## src/rtl/uart_msg_transmitter.sv

```systemverilog
// rtl/uart_msg_transmitter.sv - FIFO-buffered multi-byte UART transmitter, MSB byte first, 8N1
// Define UART_TX_PARITY_EN to insert an even parity bit after data bit 7 of every byte.
module uart_msg_transmitter #(
    parameter int CLKS_PER_BIT = 434,
    parameter int MSG_WIDTH    = 20,
    parameter int FIFO_DEPTH   = 4
) (
    input  logic                 clock,
    input  logic                 reset,
    input  logic                 isNew,
    input  logic [MSG_WIDTH-1:0] message,
    output logic                 serialOut,
    output logic                 ready,
    output logic                 busy,
    output logic                 overflow
);
    localparam int NB = (MSG_WIDTH + 7) / 8;
    localparam int AW = $clog2(FIFO_DEPTH);
    localparam int CW = $clog2(CLKS_PER_BIT);
    localparam int BW = (NB > 1) ? $clog2(NB) : 1;
    localparam logic [CW-1:0] BAUD_LAST = CW'(CLKS_PER_BIT - 1);
    localparam logic [BW-1:0] BYTE_LAST = BW'(NB - 1);

    typedef enum logic [2:0] {
        S_IDLE,
        S_START,
        S_DATA,
`ifdef UART_TX_PARITY_EN
        S_PARITY,
`endif
        S_STOP
    } state_t;

    logic [MSG_WIDTH-1:0] mem [FIFO_DEPTH];
    logic [AW:0]          wr_ptr;
    logic [AW:0]          rd_ptr;
    logic                 full;
    logic                 empty;
    logic                 push;
    logic                 pop;

    state_t               state;
    logic [CW-1:0]        baud_cnt;
    logic [2:0]           bit_idx;
    logic [BW-1:0]        byte_idx;
    logic [MSG_WIDTH-1:0] shift_word;
    logic [NB*8-1:0]      padded;
    logic [7:0]           cur_byte;
    logic                 baud_end;
    logic                 last_byte;
    logic                 line_next;

    // Pointers carry one extra wrap bit so full and empty are distinguishable.
    assign empty = (wr_ptr == rd_ptr);
    assign full  = (wr_ptr[AW] != rd_ptr[AW]) && (wr_ptr[AW-1:0] == rd_ptr[AW-1:0]);
    assign push  = isNew && !full;
    assign ready = !full;
    assign busy  = (state != S_IDLE) || !empty;

    assign baud_end  = (baud_cnt == BAUD_LAST);
    assign last_byte = (byte_idx == BYTE_LAST);
    assign pop = !empty && ((state == S_IDLE) || ((state == S_STOP) && baud_end && last_byte));

    always_ff @(posedge clock) begin
        if (push) begin
            mem[wr_ptr[AW-1:0]] <= message;
        end
    end

    always_ff @(posedge clock or posedge reset) begin
        if (reset) begin
            wr_ptr   <= '0;
            rd_ptr   <= '0;
            overflow <= 1'b0;
        end else begin
            if (push) begin
                wr_ptr <= wr_ptr + (AW+1)'(1);
            end
            if (pop) begin
                rd_ptr <= rd_ptr + (AW+1)'(1);
            end
            if (isNew && full) begin
                overflow <= 1'b1;
            end
        end
    end

    // Zero-extend the word and pick byte_idx counting from the most significant byte.
    always_comb begin
        padded                  = '0;
        padded[MSG_WIDTH-1:0]   = shift_word;
        cur_byte                = 8'h00;
        for (int k = 0; k < NB; k++) begin
            if (BW'(k) == byte_idx) begin
                cur_byte = padded[(NB-1-k)*8 +: 8];
            end
        end
    end

    always_comb begin
        line_next = 1'b1;
        case (state)
            S_START:  line_next = 1'b0;
            S_DATA:   line_next = cur_byte[bit_idx];
`ifdef UART_TX_PARITY_EN
            S_PARITY: line_next = ^cur_byte;
`endif
            default:  line_next = 1'b1;
        endcase
    end

    always_ff @(posedge clock or posedge reset) begin
        if (reset) begin
            state      <= S_IDLE;
            baud_cnt   <= '0;
            bit_idx    <= '0;
            byte_idx   <= '0;
            shift_word <= '0;
            serialOut  <= 1'b1;
        end else begin
            serialOut <= line_next;
            if (state != S_IDLE) begin
                baud_cnt <= baud_end ? '0 : baud_cnt + CW'(1);
            end
            case (state)
                S_IDLE: begin
                    if (pop) begin
                        shift_word <= mem[rd_ptr[AW-1:0]];
                        byte_idx   <= '0;
                        baud_cnt   <= '0;
                        state      <= S_START;
                    end
                end
                S_START: begin
                    if (baud_end) begin
                        bit_idx <= '0;
                        state   <= S_DATA;
                    end
                end
                S_DATA: begin
                    if (baud_end) begin
                        if (bit_idx == 3'd7) begin
`ifdef UART_TX_PARITY_EN
                            state <= S_PARITY;
`else
                            state <= S_STOP;
`endif
                        end else begin
                            bit_idx <= bit_idx + 3'd1;
                        end
                    end
                end
`ifdef UART_TX_PARITY_EN
                S_PARITY: begin
                    if (baud_end) begin
                        state <= S_STOP;
                    end
                end
`endif
                S_STOP: begin
                    if (baud_end) begin
                        if (!last_byte) begin
                            byte_idx <= byte_idx + BW'(1);
                            state    <= S_START;
                        end else if (pop) begin
                            shift_word <= mem[rd_ptr[AW-1:0]];
                            byte_idx   <= '0;
                            state      <= S_START;
                        end else begin
                            state <= S_IDLE;
                        end
                    end
                end
                default: state <= S_IDLE;
            endcase
        end
    end
endmodule

```

## config.mk

```make
export PLATFORM = ihp-sg13g2
export DESIGN_NAME = uart_msg_transmitter
export DESIGN_NICKNAME = d
export VERILOG_FILES = /design/src/rtl/uart_msg_transmitter.sv
export SDC_FILE = /design/constraint.sdc
export NUM_CORES = 1
export LEC_CHECK = 0
export BUFFER_PORTS_ARGS = -buffer_cell sg13g2_buf_2
export CAP_MARGIN = 20
export CORE_AREA = 22 22 197 200
export CTS_CLUSTER_SIZE = 5
export DETAILED_ROUTE_END_ITERATION = 7
export DIE_AREA = 0 0 219 222
export PLACE_DENSITY = 0.51
export SLEW_MARGIN = 20
export SYNTH_ARGS = -nofsm -noshare
export SYNTH_HDL_FRONTEND = slang
export SYNTH_SLANG_ARGS = --single-unit
```

## constraint.sdc

```tcl
create_clock -name clock -period 1.3 [get_ports clock]
set_input_delay 0.195 -clock clock [delete_from_list [all_inputs] [get_ports clock]]
set_output_delay 0.195 -clock clock [all_outputs]
set_load 0.05 [all_outputs]
```

* Word level (Yosys, flattened, before mapping)
Memory sizes are Yosys's and may differ from the RTL's.
Index checks and enable logic that the tools add are counted.
** Operators by class
- Add/sub/neg operators :: 5
- $mul :: 0
- Div/mod/pow operators :: 0
- $lt $le $gt $ge :: 1
- Equality and inequality tests :: 18
- Shift operators :: 0
- Multiplexer cells :: 32
- Bitwise operators :: 0
- Reductions and logical operators :: 19
** Operators with widths (count)
- 2-to-1 mux 20 bit :: 3
- case mux 20 bit (2 select lines) :: 1
- 2-to-1 mux 9 bit :: 4
- 2-to-1 mux 3 bit :: 8
- 2-to-1 mux 8 bit :: 2
- inequality test 2 bit (second input constant) :: 7
- case mux 3 bit (4 select lines) :: 1
- adder 3 x 1 -> 3 bit (second input constant) :: 3
- adder 9 x 1 -> 9 bit (second input constant) :: 1
- == test 9 bit (second input constant) :: 1
- == test 3 x 2 -> 1 bit (second input constant) :: 2
- logical AND 1 bit :: 6
- 2-to-1 mux 2 bit :: 3
- case mux 3 bit (2 select lines) :: 1
- 2-to-1 mux 1 bit :: 5
- AND reduction 5 bit :: 1
- < comparator 3 x 4 -> 1 bit (second input constant) :: 1
- 2-to-1 mux 4 bit :: 1
- case mux 2 bit (2 select lines) :: 1
- AND reduction 4 bit :: 1
- nonzero test 2 bit :: 2
- binary-select mux 1 bit (select 3 bit) :: 1
- == test 3 x 1 -> 1 bit (second input constant) :: 1
- == test 3 bit :: 1
- 15 further kinds :: 17
** Storage, ports and cells
- Flip-flop bits (word level) :: 45
- Bits in latches :: 0
- Bits in writable memories :: 80
- Memory bits (read-only) :: 0
- Memories :: 1
** Memories
- mem :: words 4, bits a word 20, rd ports 1, clocked after memory_dff 0, write ports 1, line 34 : logic [MSG_WIDTH-1:0] mem [FIFO_DEPTH];

* Depth between registers and ports, before layout
Gate-level depths: netlist (run 1).
- Depth in word-level cells :: 9
- Depth in mapped cells :: 9

* Worst setup path before layout (run 1)
No wires, ideal clock.
- Kind :: flip-flop to flip-flop
- From :: register baud_cnt[2]
- To :: register shift_word[10]
- Data arrival time :: 1058 ps
- Setup slack :: 120 ps
- Cell stages (with the launch flop) :: 10
- Cells stage by stage :: dfrbpq_1 > buf_8 > nor3_2 > and4_1 > buf_8 > a21oi_2 > nor2_2 > buf_8 > buf_16 > mux2_1
** On the way
- Cells in the longest elaborated chain, start to end :: 9
** RTL lines
- start, declared :: line 43 : logic [CW-1:0] baud_cnt;
- start signal, assigned :: line 123 : baud_cnt <= baud_end ? '0 : baud_cnt + CW'(1);
- == test 9 bit (*) :: line 60 : assign baud_end = (baud_cnt == BAUD_LAST);
- logical AND 1 bit (2 in a row) :: line 62 : assign pop = !empty && ((state == S_IDLE) || ((state == S_STOP) && baud_end && last_byte));
- logical OR 1 bit :: line 62
- logical AND 1 bit :: line 62
- 2-to-1 mux 20 bit (3 in a row)
- case mux 20 bit (2 select lines)
- end signal, assigned :: line 128 : shift_word <= mem[rd_ptr[AW-1:0]];
- end signal, assigned :: line 166 : shift_word <= mem[rd_ptr[AW-1:0]];
- end, declared :: line 46 : logic [MSG_WIDTH-1:0] shift_word;
Mark *: on every way between the ends. The rest lies on a longest branch, timed or not. The select of a mux whose other input is x is not followed.
A chain may end at the register's enable or synchronous reset.

* Worst setup path after layout (run 1)
- From :: register wr_ptr[1]
- To :: output busy
** On the way
- Cells in the longest elaborated chain, start to end :: 3
** RTL lines
- start, declared :: line 35 : logic [AW:0] wr_ptr;
- start signal, assigned :: line 77 : wr_ptr <= wr_ptr + (AW+1)'(1);
- == test 3 bit :: line 54 : assign empty = (wr_ptr == rd_ptr);
- zero test 1 bit :: line 58 : assign busy = (state != S_IDLE) || !empty;
- logical OR 1 bit :: line 58
- end, declared :: line 14 : output logic busy,
No other way between the ends.

==> results of run 1 <==
cells in the mapped netlist:
cell and count:
nor3_1 8, and4_1 1, or3_1 1, mux2_1 105, a21oi_1 7, buf_8 6
nand2_1 13, dfrbpq_1 124, xnor2_1 12, nor2b_1 7, and3_1 2, a21oi_2 1
buf_16 4, nand2b_1 1, o21ai_1 7, and3_2 1, a21o_1 3, nor2_2 1
a221oi_1 5, buf_4 8, tiehi 1, or2_1 2, and2_1 5, buf_1 8
a22oi_1 4, nand3b_1 3, nand3_1 3, inv_1 12, nor2_1 14, xor2_1 6
nor4_1 1, mux4_1 20, nor3_2 2, nand4_1 7, buf_2 6
cell type report:
cell class | count | area (sq um) | area share
inverters | 12 | 65.32 | 0.004953
clock buffers | 49 | 1504 | 0.1141
clock inverters | 4 | 21.77 | 0.001651
tie cells | 80 | 580.6 | 0.04403
flip-flops and latches | 124 | 6082 | 0.4612
repair buffers | 90 | 1034 | 0.07843
multi-input cells | 242 | 3899 | 0.2957
cells by family (layout without fill, tap and decap cells):
logic type             count (synthesis)  in the layout
buffers and inverters                 44            155
other                                  1             80
flip-flops                           124            124
AND/OR/NAND/NOR                       72             72
AO/OA/AOI/OAI                         27             27
multiplexers                         125            125
XOR/XNOR                              18             18
what timing repair did:
action	in CTS	in global routing
hold endpoints to repair	0	0
pin swaps	2	7
setup endpoints to repair	2	48
setup buffers	2	8
resized for setup	9	12
state kept, by name, indices dropped and copies added, names as in the netlist:
| register | cells |
|---|---|
| mem | 80 |
| shift_word | 20 |
| baud_cnt | 9 |
| bit_idx | 3 |
| rd_ptr | 3 |
| wr_ptr | 3 |
| byte_idx | 2 |
| state | 2 |
| overflow | 1 |
| serialOut | 1 |
cells in the final DEF, fill, tap and decap left out, drive strengths merged:
master,n
a21o,3
a21oi,8
a221oi,5
a22oi,4
and2,5
and3,3
and4,1
buf,139
dfrbpq,124
inv,16
mux2,105
mux4,20
nand2,13
nand2b,1
nand3,3
nand3b,3
nand4,7
nor2,15
nor2b,7
nor3,10
nor4,1
o21ai,7
or2,2
or3,1
tiehi,80
xnor2,12
xor2,6
path summary, 6_finish.rpt:
path	end	cells past startpoint
max in group asynchronous	shift_word[15]$_DFFE_PP0P_	4
max reg2reg	mem[0][9]$_DFFE_PP_	8
min in group asynchronous	shift_word[2]$_DFFE_PP0P_	2
min	mem[1][14]$_DFFE_PP_	2
max	busy	5
min reg2reg	wr_ptr[2]$_DFFE_PP0P_	1
routing by layer:
metal / vias to the layer above / routed length (microns)
Metal2: 1576 / 9348
Metal1: 1904 / -
Metal4: 0 / 223
Metal3: 24 / 7795
Metal5: - / 0
power by group through the flow:
stage               combinational [mW]  clock, mW  sequential [mW]
floorplan                         2.54          0             7.70
global placement                  2.95          0             7.87
detailed placement                2.97          0             7.90
CTS                               3.04       5.16             7.87
global route                      3.39       5.36             7.99
finish                            3.13       5.09             7.84
through the flow:
stage | TNS, ns | total power, mW | setup slack [ns]
floorplan | 0 | 10.24 | 0.1198
global placement | 0 | 10.82 | 0.05432
detailed placement | 0 | 10.87 | 0.04259
CTS | -0.01393 | 16.07 | -0.01393
global route | -0.1903 | 16.74 | -0.05739
finish | 0 | 16.06 | 0.02892
worst reg2reg max path, delay by kind of cell, from the launching register on:
kind / cells / stage delay (ns)
xor+xnor: 1 / 0.10
buf+inv: 3 / 0.31
flops: 1 / 0.19
mux: 1 / 0.15
simple gates: 3 / 0.35
==> results.json, run 1 <==
{
  "antennaDiodeCount": 0,
  "layout.nets": 622,
  "core_area_sq_um": 30380,
  "numClockSinks": 124,
  "reg2reg_from": "rd_ptr[2]$_DFFE_PP0P_",
  "relSlewSlack": 0.8699,
  "worst_pin_slew_ns": 0.3262,
  "finalSetupViolCount": 0,
  "start_util": 0.3485,
  "nWellTaps": 0,
  "use_metal4": 0.001482,
  "path_common_cell": "buf_8",
  "cts_buffers": 49,
  "fin_crit_sh": 0.9778,
  "p_sw_mw": 3.103,
  "synth_comb_area_leader": "multiplexers",
  "cts.htree.levels": 5,
  "drv_fanout": 1,
  "numPlacedInstances": 538,
  "path_max_fanout": 4,
  "finClkSkew_ns": 0.003449,
  "syn_to_final_growth_pct": 24.54,
  "num_rows": 46,
  "num_vias": 3504,
  "maxCapViolations": 0,
  "swShare": 0.1932,
  "min-delay-start": "message[14]",
  "violations": "fanout limit",
  "hold_viol_final": 0,
  "whs_ns": 0.04255,
  "startpoint": "wr_ptr[1]$_DFFE_PP0P_",
  "drt_wl_total_microns": 17370,
  "p_seq_frac": 0.488,
  "layout-drive-gt1-share": 0.1913,
  "critPathTopFamily": "simple AND/OR/NAND/NOR gates",
  "track_usage": 0.05030,
  "synthMuxAreaShare": 0.2519,
  "synth_area_per_cell_sq_um": 25.76,
  "synth-xor-area-share": 0.02467,
  "final_area_sq_um": 13190,
  "path_clk_slew_ns": 0.03,
  "grt_pass1_wl_microns": 26880,
  "drc": 0,
  "gr-usage-metal2": 0.1211,
  "floorplan.io_pins": 27,
  "power.leakage_nw": 1178,
  "syn-instance-count": 411,
  "yosysTopAreaCell": "dfrbpq_1",
  "cts_tree": "done",
  "die-area_sq_um": 48620,
  "power_density_nw_per_um2": 1218,
  "status": "complete, but fails checks",
  "ant_nets": 0,
  "drt-initial-drc-count": 113,
  "drv_slew": 0,
  "ctsHoldBuffers": 0,
  "synth-compound-area-share": 0.02792,
  "first_global_vias": 3935,
  "use_metal3": 0.08305,
  "synth_seq_cells": 124,
  "internal_power_mw": 12.96,
  "wl_per_cell_microns": 28.90,
  "ys_seq_area_frac": 0.5737,
  "hold_path_class": "in2reg",
  "dpl-instance-area_sq_um": 11440,
  "die_y_microns": 222,
  "stdcell_count": 601,
  "port_buffers": 26,
  "grt_max_degree": 17,
  "max_stage_delay_ns": 0.19,
  "crit_required_ns": 1.11,
  "antenna_found_initial": 0,
  "nFillCells": 1751,
  "hpwl_microns": 12510,
  "insertion_delay_ns": 0.37,
  "reg2reg_slack_ns": 0.08,
  "layout_min_cycle_time_ns": 1.271,
  "cp-end-kind": "primary output",
  "top_usage_layer": "Metal2",
  "pwr-share-comb": 0.195,
  "via_per_inst": 5.830,
  "ys_types": 35,
  "die_x_microns": 219,
  "peakVddDrop_uv": 15870,
  "cts.path.max_buffers": 3,
  "dr.pass1.iters": 4,
  "crit_chain": "xnor2_1 > and3_2 > buf_8 > nand2_2 > buf_8",
  "crit_type": "reg2out",
  "mappedNetlistArea_sq_um": 10590,
  "cp.arrival_ns": 1.08,
  "netlist.area_leader.share": 0.5737,
  "crit_buf_inv": 2,
  "pwr-share-clk": 0.317,
  "synthTopCellsByArea": "dfrbpq_1 (57%), mux2_1 (18%), mux4_1 (7.2%)",
  "worst_path_max_delay_cell": "dfrbpq_1",
  "start_kind": "register",
  "synth_warnings": 1,
  "grt_overflow": 0,
  "root_buffer": "buf_8",
  "final_util": 0.4341,
  "gp_congestion": 0.4858,
  "fmax_mhz": 786.7,
  "synthSimpleGateAreaFrac": 0.06289,
  "rsz0062_at_grt": "true"
}
(Power assumes the default switching activity.)
==> run 2, diff against run 1 <==
- CORE_AREA: 22 22 197 200 -> 18 18 193 196
- DIE_AREA: 0 0 219 222 -> 0 0 211 214
==> run 2 against run 1 <==
Against the previous run:
- the flow still finishes with violations (fanout limit)
- sequential cell count unchanged
- largest cell class unchanged
- critical path type is now reg2reg
- final area rose by 1.9%
- sequential share of layout area shrank 0.89 points
- highest routed layer unchanged
- utilization is 0.83 points higher
- sequential power hardly changed
- worst setup slack worse by 0.0037 ns
- maximum frequency down 0.29%
- combinational power increased by 9.9%
- total power grew 1.7%
- final cell count increased by 1.8%
==> results.json, run 2 (synthesis gave the netlist of run 1 again) <==
{
  "status": "complete, but fails checks",
  "violations": "fanout limit",
  "relSlewSlack": 0.8902,
  "port_buffers": 26,
  "whs_ns": 0.04407,
  "worst_pin_slew_ns": 0.2754,
  "rsz0062_at_grt": "true",
  "die_x_microns": 211,
  "grt_pass1_wl_microns": 26980,
  "p_sw_mw": 3.136,
  "ant_nets": 0,
  "path_clk_slew_ns": 0.02,
  "layout_min_cycle_time_ns": 1.275,
  "drt_wl_total_microns": 17010,
  "drv_slew": 0,
  "ctsHoldBuffers": 0,
  "power_density_nw_per_um2": 1215,
  "cp-end-kind": "register",
  "cts.path.max_buffers": 3,
  "fin_crit_sh": 0.9806,
  "maxCapViolations": 0,
  "die-area_sq_um": 45150,
  "hold_viol_final": 0,
  "reg2reg_slack_ns": 0.03,
  "wl_per_cell_microns": 27.80,
  "finalPower_mw": 16.33,
  "layout.nets": 633,
  "p_seq_frac": 0.479,
  "cts.htree.levels": 5,
  "gp_congestion": 0.4629,
  "dr_wl_metal4_microns": 119,
  "numClockSinks": 124,
  "grt_overflow": 0,
  "insertion_delay_ns": 0.37,
  "cts_buffers": 49,
  "pwr-share-comb": 0.210,
  "metal3_length_microns": 7846,
  "drv_fanout": 1,
  "dr.pass1.iters": 4,
  "grt_max_degree": 17,
  "finalSetupViolCount": 0,
  "num_vias": 3537,
  "num_rows": 46,
  "start_kind": "register",
  "hold_path_class": "in2reg",
  "crit_type": "reg2reg",
  "first_global_vias": 3967,
  "power.leakage_nw": 1165,
  "die_y_microns": 214,
  "layout_commonest_cell": "dfrbpq_1",
  "top_usage_layer": "Metal2",
  "pwr-share-clk": 0.310,
  "gr-usage-metal2": 0.1291,
  "final_util": 0.4424,
  "via_per_inst": 5.779,
  "finClkSkew_ns": 0.004936,
  "swShare": 0.1920,
  "core_area_sq_um": 30380,
  "floorplan.io_pins": 27,
  "root_buffer": "buf_8",
  "metal2_length_microns": 9048,
  "antennaDiodeCount": 0,
  "use_metal3": 0.08911,
  "crit_required_ns": 1.54,
  "internal_power_mw": 13.19,
  "syn_to_final_growth_pct": 26.92,
  "use_metal4": 0,
  "largest_reg_flops": 80,
  "peakVddDrop_uv": 13310,
  "track_usage": 0.05342,
  "layout-drive-gt1-share": 0.1928,
  "fmax_mhz": 784.4,
  "layout_common_cells": "dfrbpq_1 (122), mux2_1 (105), tiehi (80), buf_8 (48), buf_1 (43)",
  "antenna_found_initial": 0,
  "cp.arrival_ns": 1.52,
  "nWellTaps": 0,
  "hpwl_microns": 12420,
  "drt-initial-drc-count": 116,
  "start_util": 0.3485,
  "cts_tree": "done",
  "drc": 0,
  "path_max_fanout": 5,
  "nFillCells": 1751
}
-- run 2: cell types whose count changed in the layout (fill, tap and decap cells not counted), moves of 2 or more --
| cell | previous run | this run |
|---|---|---|
| buf_4 | 7 | 3 |
| dfrbpq_2 | 4 | 2 |
| buf_2 | 32 | 34 |
| buf_16 | 18 | 22 |
| buf_8 | 45 | 48 |
| dfrbpq_1 | 120 | 122 |
| buf_1 | 37 | 43 |
-- run 2: power by group through the flow --
stage / logic [mW] / registers, mW / clock network, mW
after floorplan: 2.54 / 7.70 / 0
final: 3.44 / 7.83 / 5.06
after global placement: 3.17 / 7.88 / 0
after detailed placement: 3.21 / 7.89 / 0
after global routing: 3.73 / 7.97 / 5.35
after CTS: 3.33 / 7.86 / 5.16
-- run 2: per-layer routing --
metal / share of wire / vias up
Metal1: - / 1920
Metal2: 0.53 / 1599
Metal3: 0.46 / 18
Metal4: 0.0070 / 0
Metal5: 0 / -
-- run 2: timing repair --
action                     4_1_cts  5_1_grt
setup endpoints to repair       10       89
pin swaps                        3        5
gates resized for setup         13       14
setup buffers                    4       17
-- run 2: per-stage QoR --
| step | worst slack, ns | setup TNS, ns | area, sq um | std cells |
|---|---|---|---|---|
| after CTS | -0.003775 | -0.003775 | 13180 | 596 |
| after global routing | -0.05784 | -1.688 | 13440 | 612 |
| after floorplan | 0.1198 | 0 | 11160 | 490 |
| after global placement | -0.02812 | -0.09023 | 11550 | 540 |
| final | 0.02521 | 0 | 13440 | 612 |
| after detailed placement | -0.03743 | -0.1508 | 11550 | 540 |
-- run 2: layout make-up --
cell class	instances	area (sq um)	share of cell area
Clock buffer	49	1504	0.1119
Tie cell	80	580.6	0.04320
Sequential cell	124	6078	0.4523
Multi-Input combinational cell	242	3899	0.2901
Clock inverter	4	21.77	0.001620
Inverter	12	65.32	0.004860
Timing Repair Buffer	101	1290	0.09599
-- run 2: worst paths after layout --
| kind | from | endpoint | cells past startpoint |
|---|---|---|---|
| max | rd_ptr[2]$_DFFE_PP0P_ | mem[0][11]$_DFFE_PP_ | 9 |
| min | message[10] | mem[1][10]$_DFFE_PP_ | 2 |
| max reg2reg | rd_ptr[2]$_DFFE_PP0P_ | mem[0][11]$_DFFE_PP_ | 9 |
| min reg2reg | overflow$_DFFE_PP0P_ | overflow$_DFFE_PP0P_ | 1 |
| max in group asynchronous | reset | rd_ptr[1]$_DFFE_PP0P_ | 3 |
| min in group asynchronous | reset | bit_idx[2]$_DFFE_PP0P_ | 2 |
-- run 2: critical path, stage by stage (launching register included) --
cell and delay (ns):
dfrbpq_2 0.18, xnor2_1 0.12, nand3b_1 0.11, buf_2 0.09, buf_2 0.08, nand2_1 0.08
nor3_2 0.11, buf_8 0.12, buf_1 0.09, mux2_1 0.16
==> run 3, diff against run 2 <==
- HOLD_SLACK_MARGIN: not set -> 0.08
- PLACE_DENSITY: 0.51 -> 0.5
==> run 3 against run 2 <==
Against the previous run:
- sequential share of layout area is 0.16 points higher
- sequential cell count stayed put
- final cell count stayed put
- non-clock buffer count stayed put
- worst hold slack better by 0.11 ns
- critical path depth is 4 lower
- the run still ends with fanout limit unresolved
- highest routed layer is now Metal5
- worst setup slack better by 0.014 ns
==> results.json, run 3 (synthesis gave the netlist of run 1 again) <==
{
  "crit_type": "reg2out",
  "numClockSinks": 124,
  "grt_pass1_wl_microns": 26880,
  "layout_common_cells": "dfrbpq_1 (121), mux2_1 (105), tiehi (80), buf_8 (45), buf_2 (34)",
  "status": "complete, but fails checks",
  "cts.path.max_buffers": 3,
  "rsz0062_at_grt": "true",
  "wl_per_cell_microns": 27.87,
  "reg2reg_to": "mem[0][4]$_DFFE_PP_",
  "layout.nets": 633,
  "drt_wl_total_microns": 17050,
  "reg2reg_slack_ns": 0.09,
  "layout_commonest_cell": "dfrbpq_1",
  "start_util": 0.3485,
  "cts_buffers": 49,
  "layout-drive-gt1-share": 0.1830,
  "crit_required_ns": 1.11,
  "relSlewSlack": 0.8905,
  "peakVddDrop_uv": 21410,
  "die_y_microns": 214,
  "syn_to_final_growth_pct": 26.51,
  "reg2reg_from": "wr_ptr[2]$_DFFE_PP0P_",
  "insertion_delay_ns": 0.37,
  "root_buffer": "buf_8",
  "port_buffers": 26,
  "violations": "fanout limit",
  "fmax_mhz": 792.8,
  "finClkSkew_ns": 0.003161,
  "num_rows": 46,
  "die-area_sq_um": 45150,
  "drc": 0,
  "dr.pass1.iters": 4,
  "drv_fanout": 1,
  "power.leakage_nw": 1167,
  "path_clk_slew_ns": 0.02,
  "path_max_fanout": 7,
  "layout_min_cycle_time_ns": 1.261,
  "worst-r2r-cell-count": 8,
  "maxCapViolations": 0,
  "drt-initial-drc-count": 163,
  "worst_pin_slew_ns": 0.2746,
  "nWellTaps": 0,
  "fin_crit_sh": 0.9702,
  "first_global_vias": 4082,
  "floorplan.io_pins": 27,
  "track_usage": 0.05277,
  "finalSetupViolCount": 0,
  "cp.arrival_ns": 1.07,
  "finalSetupTns_ns": 0,
  "hold_viol_final": 0,
  "gp_congestion": 0.4648,
  "drv_slew": 0,
  "whs_ns": 0.1547,
  "num_vias": 3528,
  "hpwl_microns": 12290,
  "core_area_sq_um": 30380,
  "grt_max_degree": 17,
  "power_density_nw_per_um2": 1196,
  "hold_path_class": "in2async",
  "via_per_inst": 5.765,
  "cp-end-kind": "primary output",
  "antennaDiodeCount": 0,
  "antenna_found_initial": 0,
  "finalPower_mw": 16.02,
  "start_kind": "register",
  "largest_reg_flops": 80,
  "ant_nets": 0,
  "die_x_microns": 211,
  "cts.htree.levels": 5,
  "grt_overflow": 0,
  "cts_tree": "done"
}
[run 3: cell count changes in the layout (fill, tap and decap cells not counted), sizes merged]
cell and change:
buf -21, dlygate4sd3 +21
[run 3: how the worst max path moves through the flow]
stage                                     start                          to  slack, ns  depth (start not counted)
final                     rd_ptr[1]$_DFFE_PP0P_                        busy       0.04                          5
after global routing      rd_ptr[1]$_DFFE_PP0P_                        busy      -0.03                          5
after CTS                 rd_ptr[2]$_DFFE_PP0P_                        busy      -0.03                          5
after detailed placement  rd_ptr[0]$_DFFE_PP0P_   shift_word[4]$_DFFE_PP0P_      -0.04                          4
after global placement    rd_ptr[0]$_DFFE_PP0P_   shift_word[4]$_DFFE_PP0P_      -0.05                          4
after floorplan           baud_cnt[2]$_DFF_PP0_  shift_word[10]$_DFFE_PP0P_       0.12                          9
[run 3: through the flow]
stage | utilization | worst slack, ns | area (sq um) | std cells
3_3_place_gp | 0.3760 | -0.04941 | 11420 | 535
2_1_floorplan | - | 0.1198 | 11160 | 490
6_report | 0.4409 | 0.03871 | 13400 | 612
4_1_cts | 0.4388 | -0.03229 | 13330 | 610
5_1_grt | 0.4409 | -0.02742 | 13400 | 612
3_5_place_dp | 0.3760 | -0.03536 | 11420 | 535
[run 3: final cells by class]
type	count	area, sq um
Multi-Input combinational cell	242	3903
Timing Repair Buffer	101	1241
Clock inverter	4	21.77
Fill cell	1753	16980
Clock buffer	49	1504
Tie cell	80	580.6
Sequential cell	124	6080
Inverter	12	65.32
[run 3: layer usage]
metal / global-route usage / vias to the layer above / routed length [microns]
Metal2: 0.1247 / 1574 / 8881
Metal3: 0.08971 / 39 / 7892
Metal1: - / 1911 / -
Metal4: 0.0006970 / 4 / 263
Metal5: 0 / - / 16
[run 3: critical path: stages (launching register included)]
cell and delay, ns:
dfrbpq_1 0.18, xnor2_1 0.11, and3_2 0.18, buf_8 0.09, nand2_2 0.05, buf_8 0.09
[run 3: where the power goes]
group          total [mW]  internal (mW)  switching, mW
sequential           7.84           7.30          0.539
combinational        3.10           1.98           1.12
clock                5.08           3.65           1.43
total                16.0           12.9           3.08
[run 3: timing repair]
item	4_1_cts	5_1_grt
pin swaps	0	4
cloned	0	0
hold buffers	21	0
gates resized for setup	8	13
hold endpoints to repair	83	0
setup buffers	1	2
setup endpoints to repair	10	80
